==> src/rtl/sprite_collision_unit_pkg.sv <==
// Shared types and helpers for the sprite collision unit.
// Raster position width, frame-phase states, saturating increment.
package sprite_collision_unit_pkg;

    localparam int POS_W = 9;

    typedef enum logic [1:0] {
        SYNC  = 2'd0,
        HOLD  = 2'd1,
        ACCUM = 2'd2
    } state_t;

    function automatic logic [31:0] sat_inc(
        input logic [31:0] val,
        input logic [31:0] max_val
    );
        return (val >= max_val) ? val : val + 32'd1;
    endfunction

endpackage

==> src/rtl/sprite_collision_unit_sync_edge_detect.sv <==
// Registers a sync level and emits single-cycle rise/fall pulses.
// Shared by vsync- and hsync-driven blocks.
module sync_edge_detect (
    input  logic clk,
    input  logic reset,
    input  logic level,
    output logic rise,
    output logic fall
);

    logic level_q;

    // Previous-cycle copy of the level for edge comparison
    always_ff @(posedge clk or posedge reset) begin
        if (reset) begin
            level_q <= 1'b0;
        end else begin
            level_q <= level;
        end
    end

    assign rise = level & ~level_q;
    assign fall = ~level & level_q;

endmodule

==> src/rtl/sprite_collision_unit.sv <==
// Per-frame sprite collision detector with vsync-committed result record.
// Optional macro SPRITE_COLLISION_COUNT_EN exposes the pe pixel count.
module sprite_collision_unit
    import sprite_collision_unit_pkg::*;
#(
    parameter int CNT_W    = 10,
    parameter int MIN_HITS = 1
) (
    input  logic             clk,
    input  logic             reset,
    input  logic [POS_W-1:0] hpos,
    input  logic [POS_W-1:0] vpos,
    input  logic             display_on,
    input  logic             vsync,
    input  logic             player_gfx,
    input  logic             enemy_gfx,
    input  logic             track_gfx,
    output logic             result_valid,
    input  logic             result_ack,
    output logic             pe_flag,
    output logic             pt_flag,
    output logic [POS_W-1:0] first_x,
    output logic [POS_W-1:0] first_y,
    output logic             first_valid,
    output logic             overrun,
    output logic [CNT_W-1:0] pe_count
);

    localparam logic [31:0] CNT_MAX =
        32'((64'd1 << CNT_W) - 64'd1);
    localparam logic [CNT_W-1:0] MIN_THR =
        CNT_W'(MIN_HITS);

    state_t           state;
    logic             vs_rise;
    logic             vs_fall;
    logic             commit;
    logic             pe_hit;
    logic             pt_hit;
    logic [CNT_W-1:0] pe_cnt;
    logic [CNT_W-1:0] pt_cnt;
    logic [CNT_W-1:0] pe_inc;
    logic [CNT_W-1:0] pt_inc;
    logic [POS_W-1:0] acc_x;
    logic [POS_W-1:0] acc_y;
    logic             acc_fv;

    sync_edge_detect u_vs_edge (
        .clk   (clk),
        .reset (reset),
        .level (vsync),
        .rise  (vs_rise),
        .fall  (vs_fall)
    );

    assign pe_hit = display_on & player_gfx & enemy_gfx;
    assign pt_hit = display_on & player_gfx & track_gfx;
    assign commit = (state == ACCUM) & vs_rise;

    assign pe_inc = CNT_W'(sat_inc(32'(pe_cnt), CNT_MAX));
    assign pt_inc = CNT_W'(sat_inc(32'(pt_cnt), CNT_MAX));

    // Frame sequencer, pixel accumulation and committed record
    always_ff @(posedge clk or posedge reset) begin
        if (reset) begin
            state        <= SYNC;
            pe_cnt       <= '0;
            pt_cnt       <= '0;
            acc_x        <= '0;
            acc_y        <= '0;
            acc_fv       <= 1'b0;
            result_valid <= 1'b0;
            overrun      <= 1'b0;
            pe_flag      <= 1'b0;
            pt_flag      <= 1'b0;
            first_x      <= '0;
            first_y      <= '0;
            first_valid  <= 1'b0;
        end else begin
            if (result_valid && result_ack) begin
                result_valid <= 1'b0;
                overrun      <= 1'b0;
            end
            case (state)
                SYNC: begin
                    if (vs_rise) begin
                        state <= HOLD;
                    end
                end
                HOLD: begin
                    if (vs_fall) begin
                        state <= ACCUM;
                    end
                end
                ACCUM: begin
                    if (vs_rise) begin
                        state        <= HOLD;
                        pe_flag      <= (pe_cnt >= MIN_THR);
                        pt_flag      <= (pt_cnt >= MIN_THR);
                        first_x      <= acc_x;
                        first_y      <= acc_y;
                        first_valid  <= acc_fv;
                        result_valid <= 1'b1;
                        if (result_valid && !result_ack) begin
                            overrun <= 1'b1;
                        end
                        pe_cnt <= '0;
                        pt_cnt <= '0;
                        acc_x  <= '0;
                        acc_y  <= '0;
                        acc_fv <= 1'b0;
                    end else begin
                        if (pe_hit) begin
                            pe_cnt <= pe_inc;
                        end
                        if (pt_hit) begin
                            pt_cnt <= pt_inc;
                        end
                        if ((pe_hit || pt_hit) && !acc_fv) begin
                            acc_x  <= hpos;
                            acc_y  <= vpos;
                            acc_fv <= 1'b1;
                        end
                    end
                end
                default: begin
                    state <= SYNC;
                end
            endcase
        end
    end

`ifdef SPRITE_COLLISION_COUNT_EN
    // Publish the saturated pe count together with the flags
    always_ff @(posedge clk or posedge reset) begin
        if (reset) begin
            pe_count <= '0;
        end else if (commit) begin
            pe_count <= pe_cnt;
        end
    end
`else
    assign pe_count = '0;
    logic unused_commit;
    assign unused_commit = commit;
`endif

endmodule

==> config.mk <==
export PLATFORM = ihp-sg13g2
export DESIGN_NAME = sprite_collision_unit
export DESIGN_NICKNAME = d
export VERILOG_FILES = /design/src/rtl/sprite_collision_unit_pkg.sv /design/src/rtl/sprite_collision_unit_sync_edge_detect.sv /design/src/rtl/sprite_collision_unit.sv
export SDC_FILE = /design/constraint.sdc
export NUM_CORES = 1
export LEC_CHECK = 0
export ABC_AREA = 1
export BUFFER_PORTS_ARGS = -buffer_cell sg13g2_buf_2
export CAP_MARGIN = 5
export CORE_MARGIN = 20
export CORE_UTILIZATION = 45
export DETAILED_ROUTE_END_ITERATION = 8
export MAX_ROUTING_LAYER = Metal4
export PLACE_DENSITY = 0.68
export SLEW_MARGIN = 20
export SYNTH_ARGS = -nofsm -noshare
export SYNTH_HDL_FRONTEND = slang
export SYNTH_SLANG_ARGS = --single-unit
==> constraint.sdc <==
create_clock -name clk -period 5.3 [get_ports clk]
set_input_delay 1.06 -clock clk [delete_from_list [all_inputs] [get_ports clk]]
set_output_delay 1.06 -clock clk [all_outputs]
set_load 0.005 [all_outputs]
==> flow_metrics.tcl, run 1 <==
set metrics [dict create \
    synthTopCellsByArea "dfrbpq_1 58%, nand2_1 8.7%, nor2_1 5.8%, nand3_1 4.6%, inv_1 4.4%" \
    cap_violations 0 \
    final_cell_mix "66 x nand2_1, 65 x dfrbpq_1, 60 x inv_1" \
    dp_hpwl_um 7590 \
    setup_viol 0 \
    ys_warn_count 1 \
    core_sq_um 11700 \
    worstPathMaxFanout 8 \
    cts_buffers 17 \
    clk_latency_ns 0.33 \
    cp.arrival_ns 2.47 \
    ir_worst_vdd_mv 2.62 \
    grt_pass1_vias 2594 \
    portBuffers 48 \
    tightest_slew_ns 0.270 \
    path_clk_slew_ns 0.03 \
    finalClockSkew_ns 0.00261 \
    cts_resized 0 \
    htree_levels 4 \
    drive_gt1_share_pct 17.3 \
    finalWirelength_um 9760 \
    synthCells 358 \
    min_period_ns 2.28 \
    crit_slowest_cell "nor2_1" \
    multi_input_area_sq_um 1880 \
    ys_seq_area_share_pct 57.6 \
    clock_sinks 65 \
    first_iter_violations 125 \
    fillers 665 \
    start_util_pct 47.3 \
    avgRoutedWirePerCell_um 21.6 \
    yosysTopAreaCellShare_pct 57.6 \
    start_kind "input port" \
    avgSynthCellArea_sq_um 15.4 \
    p_total_mw 1.63 \
    cts_tree "built" \
    post-place-ws_ns 2.70 \
    timing.fmax_mhz 439 \
    diodes 0 \
    die_h_um 151 \
    grt_pass1_wl_um 15500 \
    postCtsSetupBuffers 0 \
    area_growth_pct 17.6 \
    crit_chain "buf_2 > inv_1 > nor2_2 > inv_2 > nor2_1 > buf_1 > buf_1 > buf_1 > buf_1 > nor2_1 > a21oi_1" \
    cp.required_ns 5.49 \
    cpMostUsedCell "buf_1" \
    status "finished with violations" \
    finalWorstSetupSlack_ns 3.02 \
    synth.largest_area_cell "dfrbpq_1" \
    final_max_slew_viol_count 0 \
    hold_violations 0 \
    crit_start "vsync" \
    drv_fanout 1 \
    critPathMaxStageDelay_ns 0.24 \
    max-slew-margin-rel_pct 89.2 \
    fin_nets 465 \
    ys_types 20 \
    dieArea_sq_um 22800 \
    final_common_cell "nand2_1" \
    vias 2500 \
    min_from "acc_y[4]" \
    die_x_um 151 \
    setup.worst_path.end_class "flip-flop" \
    drt.antenna.violating_nets 0 \
    grtUsageTotal_pct 8.53 \
    cts-hold-fix-buffers 0 \
    finalSetupTns_ns 0 \
    gp_congestion 0.622 \
    grt_max_degree 17 \
    fin_crit_sh_pct 42.9 \
    crit_type "input port to flip-flop" \
    fp-row-count 28 \
    p_leak_nw 354 \
    rrSetupSlack_ns 3.67 \
    rr_startpoint "u_vs_edge.level_q" \
    violations "fanout limit" \
    synth-seq-cells 65 \
    cts_buffer_depth 2 \
    io_pins 59 \
    vias_per_cell 5.53 \
    synth_area_sq_um 5530 \
    cts_root_buf "buf_4" \
    p_per_area_nw_per_um2 251 \
    hp-class "flip-flop to flip-flop" \
    rsz0062_at_grt "no" \
    gr-total-overflow 0 \
    drc 0 \
    tap_cells 0 \
    ff_latch_area_sq_um 3180 \
    grt_antenna_before_repair 0 \
    drt_pass1_iterations 4 \
]
## logic make-up (layout without fill, tap and decap cells)
family	Yosys count	count (layout)	synth area share [%]
AOI/OAI and AO/OA	48	48	7.87
buffers and inverters	69	154	8.27
DFF	65	65	57.6
other	1	10	0.131
and+or+nand+nor	175	175	26.1
## Yosys cell counts
cell type  instances
nor4_1             5
inv_1             45
nor3_1            14
buf_1             17
nor2_1            44
and3_1             1
o21ai_1           23
dfrbpq_1          65
buf_2              3
inv_2              2
tielo              1
nand4_1            5
nand3_1           28
nor3_2             3
nand2_2            6
a21oi_1           25
nor2_2             2
nor2b_1            1
nand2_1           66
buf_8              2
## worst max-delay path: cells and delay by family
family | cells | cell delay (ns)
buffers and inverters | 7 | 0.87
and+or+nand+nor | 3 | 0.44
AOI/OAI and AO/OA | 1 | 0.08
## registers in the layout (all words and copies together) (netlist names)
name               flops
result_valid           1
pe_flag                1
acc_y                  9
acc_fv                 1
u_vs_edge.level_q      1
first_x                9
pe_cnt                10
pt_flag                1
overrun                1
first_valid            1
acc_x                  9
first_y                9
pt_cnt                10
state                  2
## metal layers
layer | vias to the layer above | global-route usage [%] | wire, um
Metal1 | 1366 | - | -
Metal3 | 24 | 10.2 | 4580
Metal2 | 1110 | 14.9 | 5050
Metal5 | - | - | 0
Metal4 | 0 | 0 | 132
## through the flow
| stage | instances | hold slack [ns] | cell area, sq um | utilization (%) |
|---|---|---|---|---|
| floorplan | 367 | 0.269 | 5600 | - |
| global placement | 420 | 0.275 | 6030 | 51.6 |
| detailed placement | 420 | 0.279 | 6030 | 51.6 |
| CTS | 452 | 0.288 | 6500 | 55.7 |
| global route | 452 | 0.306 | 6500 | 55.7 |
| finish | 452 | 0.290 | 6500 | 55.7 |
## where the power goes
group	total, mW	internal, mW	switching, mW
Sequential	0.989	0.921	0.0676
Clock	0.379	0.236	0.143
Combinational	0.267	0.127	0.140
## worst paths after layout
path | to | depth (start not counted)
worst max-delay path | first_x[2] | 11
worst min-delay path | first_y[4] | 2
worst max register to register | first_x[2] | 9
worst min register to register | first_y[4] | 2
max in group asynchronous | acc_y[3] | 5
min in group asynchronous | first_x[3] | 2
## layout make-up
cell class,instances,area share (%)
Clock buffer,17,6.03
Multi-Input combinational cell,223,28.9
Tie cell,10,1.12
Inverter,47,3.99
Clock inverter,15,1.26
Timing Repair Buffer,75,9.71
Sequential cell,65,49.0
Power figures use the tool's default switching activity.
==> inputs of run 2 (changes only) <==
Settings changed: ABC_AREA 1 to 0.
Clock period 5.3 ns to 2.3 ns, I/O delays scaled along.
==> flow_metrics.tcl, run 2 <==
set metrics [dict create \
    area_growth_pct 16.9 \
    ys_seq_area_share_pct 57.0 \
    hold_depth 1 \
    vias 2578 \
    grt_pass1_vias 2610 \
    drv_fanout 1 \
    synthCells 335 \
    setup.worst_path.end_class "flip-flop" \
    rsz0062_at_grt "no" \
    hold_violations 0 \
    synthTopCellsByArea "dfrbpq_1 57%, o21ai_1 8.8%, nand3_1 5.0%, inv_1 4.0%, nand2_1 3.1%" \
    max-slew-margin-rel_pct 83.0 \
    cts_tree "built" \
    p_leak_nw 355 \
    timing.fmax_mhz 705 \
    worst_hold_slack_ns 0.240 \
    grt_max_degree 17 \
    fin_crit_sh_pct 61.7 \
    violations "fanout limit" \
    diodes 0 \
    fp-row-count 28 \
    path_buf_inv 1 \
    setup_viol 0 \
    drt.antenna.violating_nets 0 \
    final_common_cell "dfrbpq_1" \
    grt_antenna_before_repair 0 \
    clock_sinks 65 \
    path_clk_slew_ns 0.04 \
    synthFlopType "dfrbpq_1" \
    fin_nets 441 \
    cts-hold-fix-buffers 0 \
    cts_buffers 17 \
    final_cell_mix "65 x dfrbpq_1, 56 x inv_1, 54 x o21ai_1" \
    reg2reg_to "acc_y[8]" \
    synth_area_sq_um 5590 \
    holdPathEnd "u_vs_edge.level_q" \
    die_h_um 151 \
    gp_congestion 0.667 \
    drt_pass1_iterations 4 \
    worstPathMaxFanout 8 \
    synth_most_common_cell "dfrbpq_1" \
    synthXorXnorAreaFrac_pct 0 \
    core_sq_um 11700 \
    htree_levels 4 \
    ir_worst_vdd_mv 5.12 \
    p_per_area_nw_per_um2 583 \
    portBuffers 48 \
    finalSetupTns_ns 0 \
    min_from "vsync" \
    hp-class "input port to flip-flop" \
    first_iter_violations 203 \
    synth_comb_area_leader "simple AND/OR/NAND/NOR gates" \
    status "finished with violations" \
    critPathMaxStageDelay_ns 0.41 \
    io_pins 59 \
    rrSetupSlack_ns 0.88 \
    cts_root_buf "buf_4" \
    avgRoutedWirePerCell_um 24.5 \
    clk_latency_ns 0.34 \
    synth_compound_area_share_pct 14.2 \
    largestRegisters "pe_cnt (10), pt_cnt (10)" \
    synth-seq-cells 65 \
    drive_gt1_share_pct 15.4 \
    finalWirelength_um 10500 \
    die_x_um 151 \
    ff2ff_path_depth 5 \
    start_kind "flip-flop" \
    critPathTopFamily "simple AND/OR/NAND/NOR gates" \
    yosysTopAreaCellShare_pct 57.0 \
    synth-simple-area-share_pct 19.0 \
    synth_common_cells "65 x dfrbpq_1, 54 x o21ai_1, 41 x inv_1" \
    drc 0 \
    fin_cells 428 \
    dieArea_sq_um 22900 \
    ys_warn_count 1 \
    cp.required_ns 2.51 \
    final_max_slew_viol_count 0 \
    start_util_pct 47.6 \
    fillers 664 \
    crit_chain "nand2b_1 > nor4_1 > or2_1 > buf_1 > o21ai_1" \
    postCtsSetupBuffers 0 \
    crit_type "flip-flop to flip-flop" \
    finalWorstSetupSlack_ns 0.881 \
    tap_cells 0 \
    rr_startpoint "state[0]" \
    synth.largest_area_cell "dfrbpq_1" \
    post-place-ws_ns 0.671 \
    cts_resized 0 \
    cp.arrival_ns 1.63 \
    dpl.cell_count 396 \
    cap_violations 0 \
    synth_mux_area_share_pct 0.974 \
    finalClockSkew_ns 0.00631 \
    grtUsageTotal_pct 9.01 \
    grt_pass1_wl_um 16800 \
    cts_buffer_depth 2 \
    avgSynthCellArea_sq_um 16.7 \
    vias_per_cell 6.02 \
    ys_types 28 \
    crit_slowest_cell "nor4_1" \
    tightest_slew_ns 0.427 \
    dp_hpwl_um 8060 \
    finalCoreUtilization_pct 55.7 \
    gr-total-overflow 0 \
    min_period_ns 1.42 \
]
-- run 2: changes by cell type after synthesis, moves of 12 or more --
cell	change
a21oi_1	-13
a22oi_1	+12
nand2_1	-42
nor2_1	-31
nor3_1	-13
o21ai_1	+31
-- run 2: worst max-delay path by stage --
stage	from	end	cells past startpoint	slack (ns)
3_3_place_gp	vsync	pt_cnt[4]	6	0.69
5_1_grt	state[0]	acc_x[0]	6	0.68
6_report	state[0]	acc_y[8]	5	0.88
3_5_place_dp	vsync	first_y[6]	7	0.67
2_1_floorplan	reset	acc_fv	1	0.49
4_1_cts	state[0]	acc_x[0]	6	0.87
-- run 2: cell families after synthesis --
family	count (synthesis)
other	1
buffers and inverters	69
muxes	3
DFF	65
AOI/OAI and AO/OA	83
and+or+nand+nor	114
-- run 2: routing by layer --
metal / up-vias / track usage, % / wire (um)
Metal1: 1366 / - / -
Metal2: 1168 / 16.2 / 5380
Metal3: 44 / 10.4 / 4850
Metal4: 0 / 0 / 264
Metal5: - / - / 0
-- run 2: layout make-up --
cell class | instances | area [sq um] | share of cell area, %
multi-input combinational | 200 | 1910 | 29.3
timing repair buffer | 80 | 668 | 10.2
clock buffer | 17 | 392 | 6.00
tie | 10 | 72.6 | 1.11
inverter | 41 | 223 | 3.41
sequential | 65 | 3180 | 48.7
clock inverter | 15 | 81.6 | 1.25
-- run 2: power breakdown --
group	switching, mW	internal, mW
logic	0.346	0.288
clock network	0.337	0.543
registers	0.158	2.14
-- run 2: metrics by stage --
stage	total power [mW]	instance area (sq um)
detailed placement	2.96	6060
global placement	2.93	6060
finish	3.81	6540
global route	4.01	6540
floorplan	2.69	5650
CTS	3.84	6540
==> inputs of run 3 (changes only) <==
Settings changed: ABC_AREA 0 to 1, PLACE_DENSITY 0.68 to 0.71.
Clock period 2.3 ns to 1.2 ns, I/O delays scaled along.
==> flow_metrics.tcl, run 3 (synthesis gave the netlist of run 1 again) <==
set metrics [dict create \
    p_per_area_nw_per_um2 1030 \
    cts_buffer_depth 2 \
    setup.worst_path.end_class "flip-flop" \
    finalWirelength_um 10300 \
    area_growth_pct 29.9 \
    switching_share_pct 21.7 \
    final_max_slew_viol_count 0 \
    start_kind "flip-flop" \
    start_util_pct 47.3 \
    max-slew-margin-rel_pct 89.8 \
    die_h_um 151 \
    vias_per_cell 5.44 \
    violations "fanout limit, setup timing" \
    min_period_ns 1.20 \
    grt_antenna_before_repair 0 \
    first_iter_violations 160 \
    fin_crit_sh_pct 100 \
    power_frac_clock_pct 22.6 \
    drc 0 \
    rrSetupSlack_ns -0.004 \
    tightest_slew_ns 0.255 \
    hold_depth 2 \
    drv_fanout 1 \
    avgRoutedWirePerCell_um 21.1 \
    diodes 0 \
    dp_hpwl_um 7740 \
    drt_pass1_iterations 4 \
    final_common_cell "dfrbpq_1" \
    dieArea_sq_um 22800 \
    gp_congestion 0.623 \
    fin_nets 503 \
    die_x_um 151 \
    finalWorstSetupSlack_ns -0.00411 \
    cp.required_ns 1.41 \
    gr-total-overflow 0 \
    final_cell_mix "63 x dfrbpq_1, 58 x inv_1, 58 x buf_2" \
    fp-row-count 28 \
    core_sq_um 11700 \
    tap_cells 0 \
    clock_sinks 65 \
    status "finished with violations" \
    cts_buffers 17 \
    cap_violations 0 \
    combPwrFrac_pct 18.6 \
    largestRegisters "pe_cnt (10), pt_cnt (10)" \
    finalClockSkew_ns 0.00378 \
    crit_type "flip-flop to flip-flop" \
    setup_viol 3 \
    cts_tree "built" \
    hold_violations 0 \
    io_pins 59 \
    grt_max_degree 17 \
    ir_worst_vdd_mv 18.1 \
    grt_pass1_vias 2771 \
    grtUsageTotal_pct 8.73 \
    cp.arrival_ns 1.42 \
    ff2ff_path_depth 10 \
    hp-class "input port to flip-flop" \
    drt.antenna.violating_nets 0 \
    fillers 612 \
    vias 2665 \
    grt_pass1_wl_um 16000 \
    timing.fmax_mhz 830 \
    clk_latency_ns 0.33 \
    post-place-ws_ns 0.0204 \
    switchingPower_mw 1.60 \
    p_leak_nw 329 \
    worstPathMaxFanout 6 \
    path_clk_slew_ns 0.03 \
    htree_levels 4 \
    rsz0062_at_grt "yes" \
    seqPwrFrac_pct 58.9 \
    p_int_mw 5.78 \
    portBuffers 48 \
    cts_root_buf "buf_4" \
    finalSetupTns_ns -0.0115 \
    drive_gt1_share_pct 29.0 \
]
## run 3: changes by cell type in the layout (fill, tap and decap cells not counted), sizes merged, moves of 8 or more
cell / change
nand2: +48
a22oi: -12
buf: +32
nor3: +16
o21ai: -31
nor2: +32
and4: -8
a21oi: +13
## run 3: power by group through the flow
stage / logic [mW] / registers [mW] / clock network, mW
after floorplan: 0.708 / 4.33 / 0
after global placement: 1.24 / 4.35 / 0
after detailed placement: 1.28 / 4.37 / 0
after CTS: 1.29 / 4.35 / 1.70
after global routing: 1.54 / 4.40 / 1.81
final: 1.37 / 4.35 / 1.67
## run 3: path summary, 6_finish.rpt
kind / startpoint / to
worst max-delay path: pt_cnt[0] / pt_cnt[2]
worst min-delay path: result_ack / result_valid
worst max register to register: pt_cnt[0] / pt_cnt[2]
worst min register to register: acc_x[0] / first_x[0]
max in group asynchronous: reset / first_y[4]
min in group asynchronous: reset / pt_cnt[4]
## run 3: routing by layer
layer / wire length (um) / vias to the layer above / global-route usage, %
Metal1: - / 1437 / -
Metal4: 163 / 0 / 0
Metal3: 4770 / 42 / 10.9
Metal5: 0 / - / -
Metal2: 5400 / 1186 / 14.7
## run 3: per-stage QoR
stage	cell area, sq um	power (mW)	std cells	utilization (%)	hold WS [ns]
global placement	6360	5.59	447	54.4	0.275
finish	7180	7.38	490	61.5	0.0537
detailed placement	6360	5.65	447	54.4	0.280
CTS	6850	7.34	480	58.6	0.0401
global route	7180	7.75	490	61.5	0.0409
floorplan	5600	5.04	367	-	0.269
## run 3: final cells by class
type	count	area [sq um]	share of cell area (%)
clock buffer	17	392	5.46
sequential	65	3190	44.4
inverter	47	263	3.66
timing repair buffer	113	1180	16.5
multi-input combinational	223	2000	27.9
clock inverter	15	81.6	1.14
tie	10	72.6	1.01
## run 3: repair_timing
item,in CTS,in global routing
gates resized for setup,0,48
setup buffers,0,11
setup endpoints to repair,0,45
hold buffers,1,0
hold endpoints to repair,1,0
## run 3: worst max-delay path, stage by stage (launching register included)
cell	delay [ns]
dfrbpq_1	0.20
nand2_2	0.06
nor3_2	0.11
nand3_1	0.13
nor3_2	0.12
nand3_1	0.13
nand2_2	0.07
nand2_2	0.09
buf_8	0.11
nand2_2	0.03
nand2_2	0.04
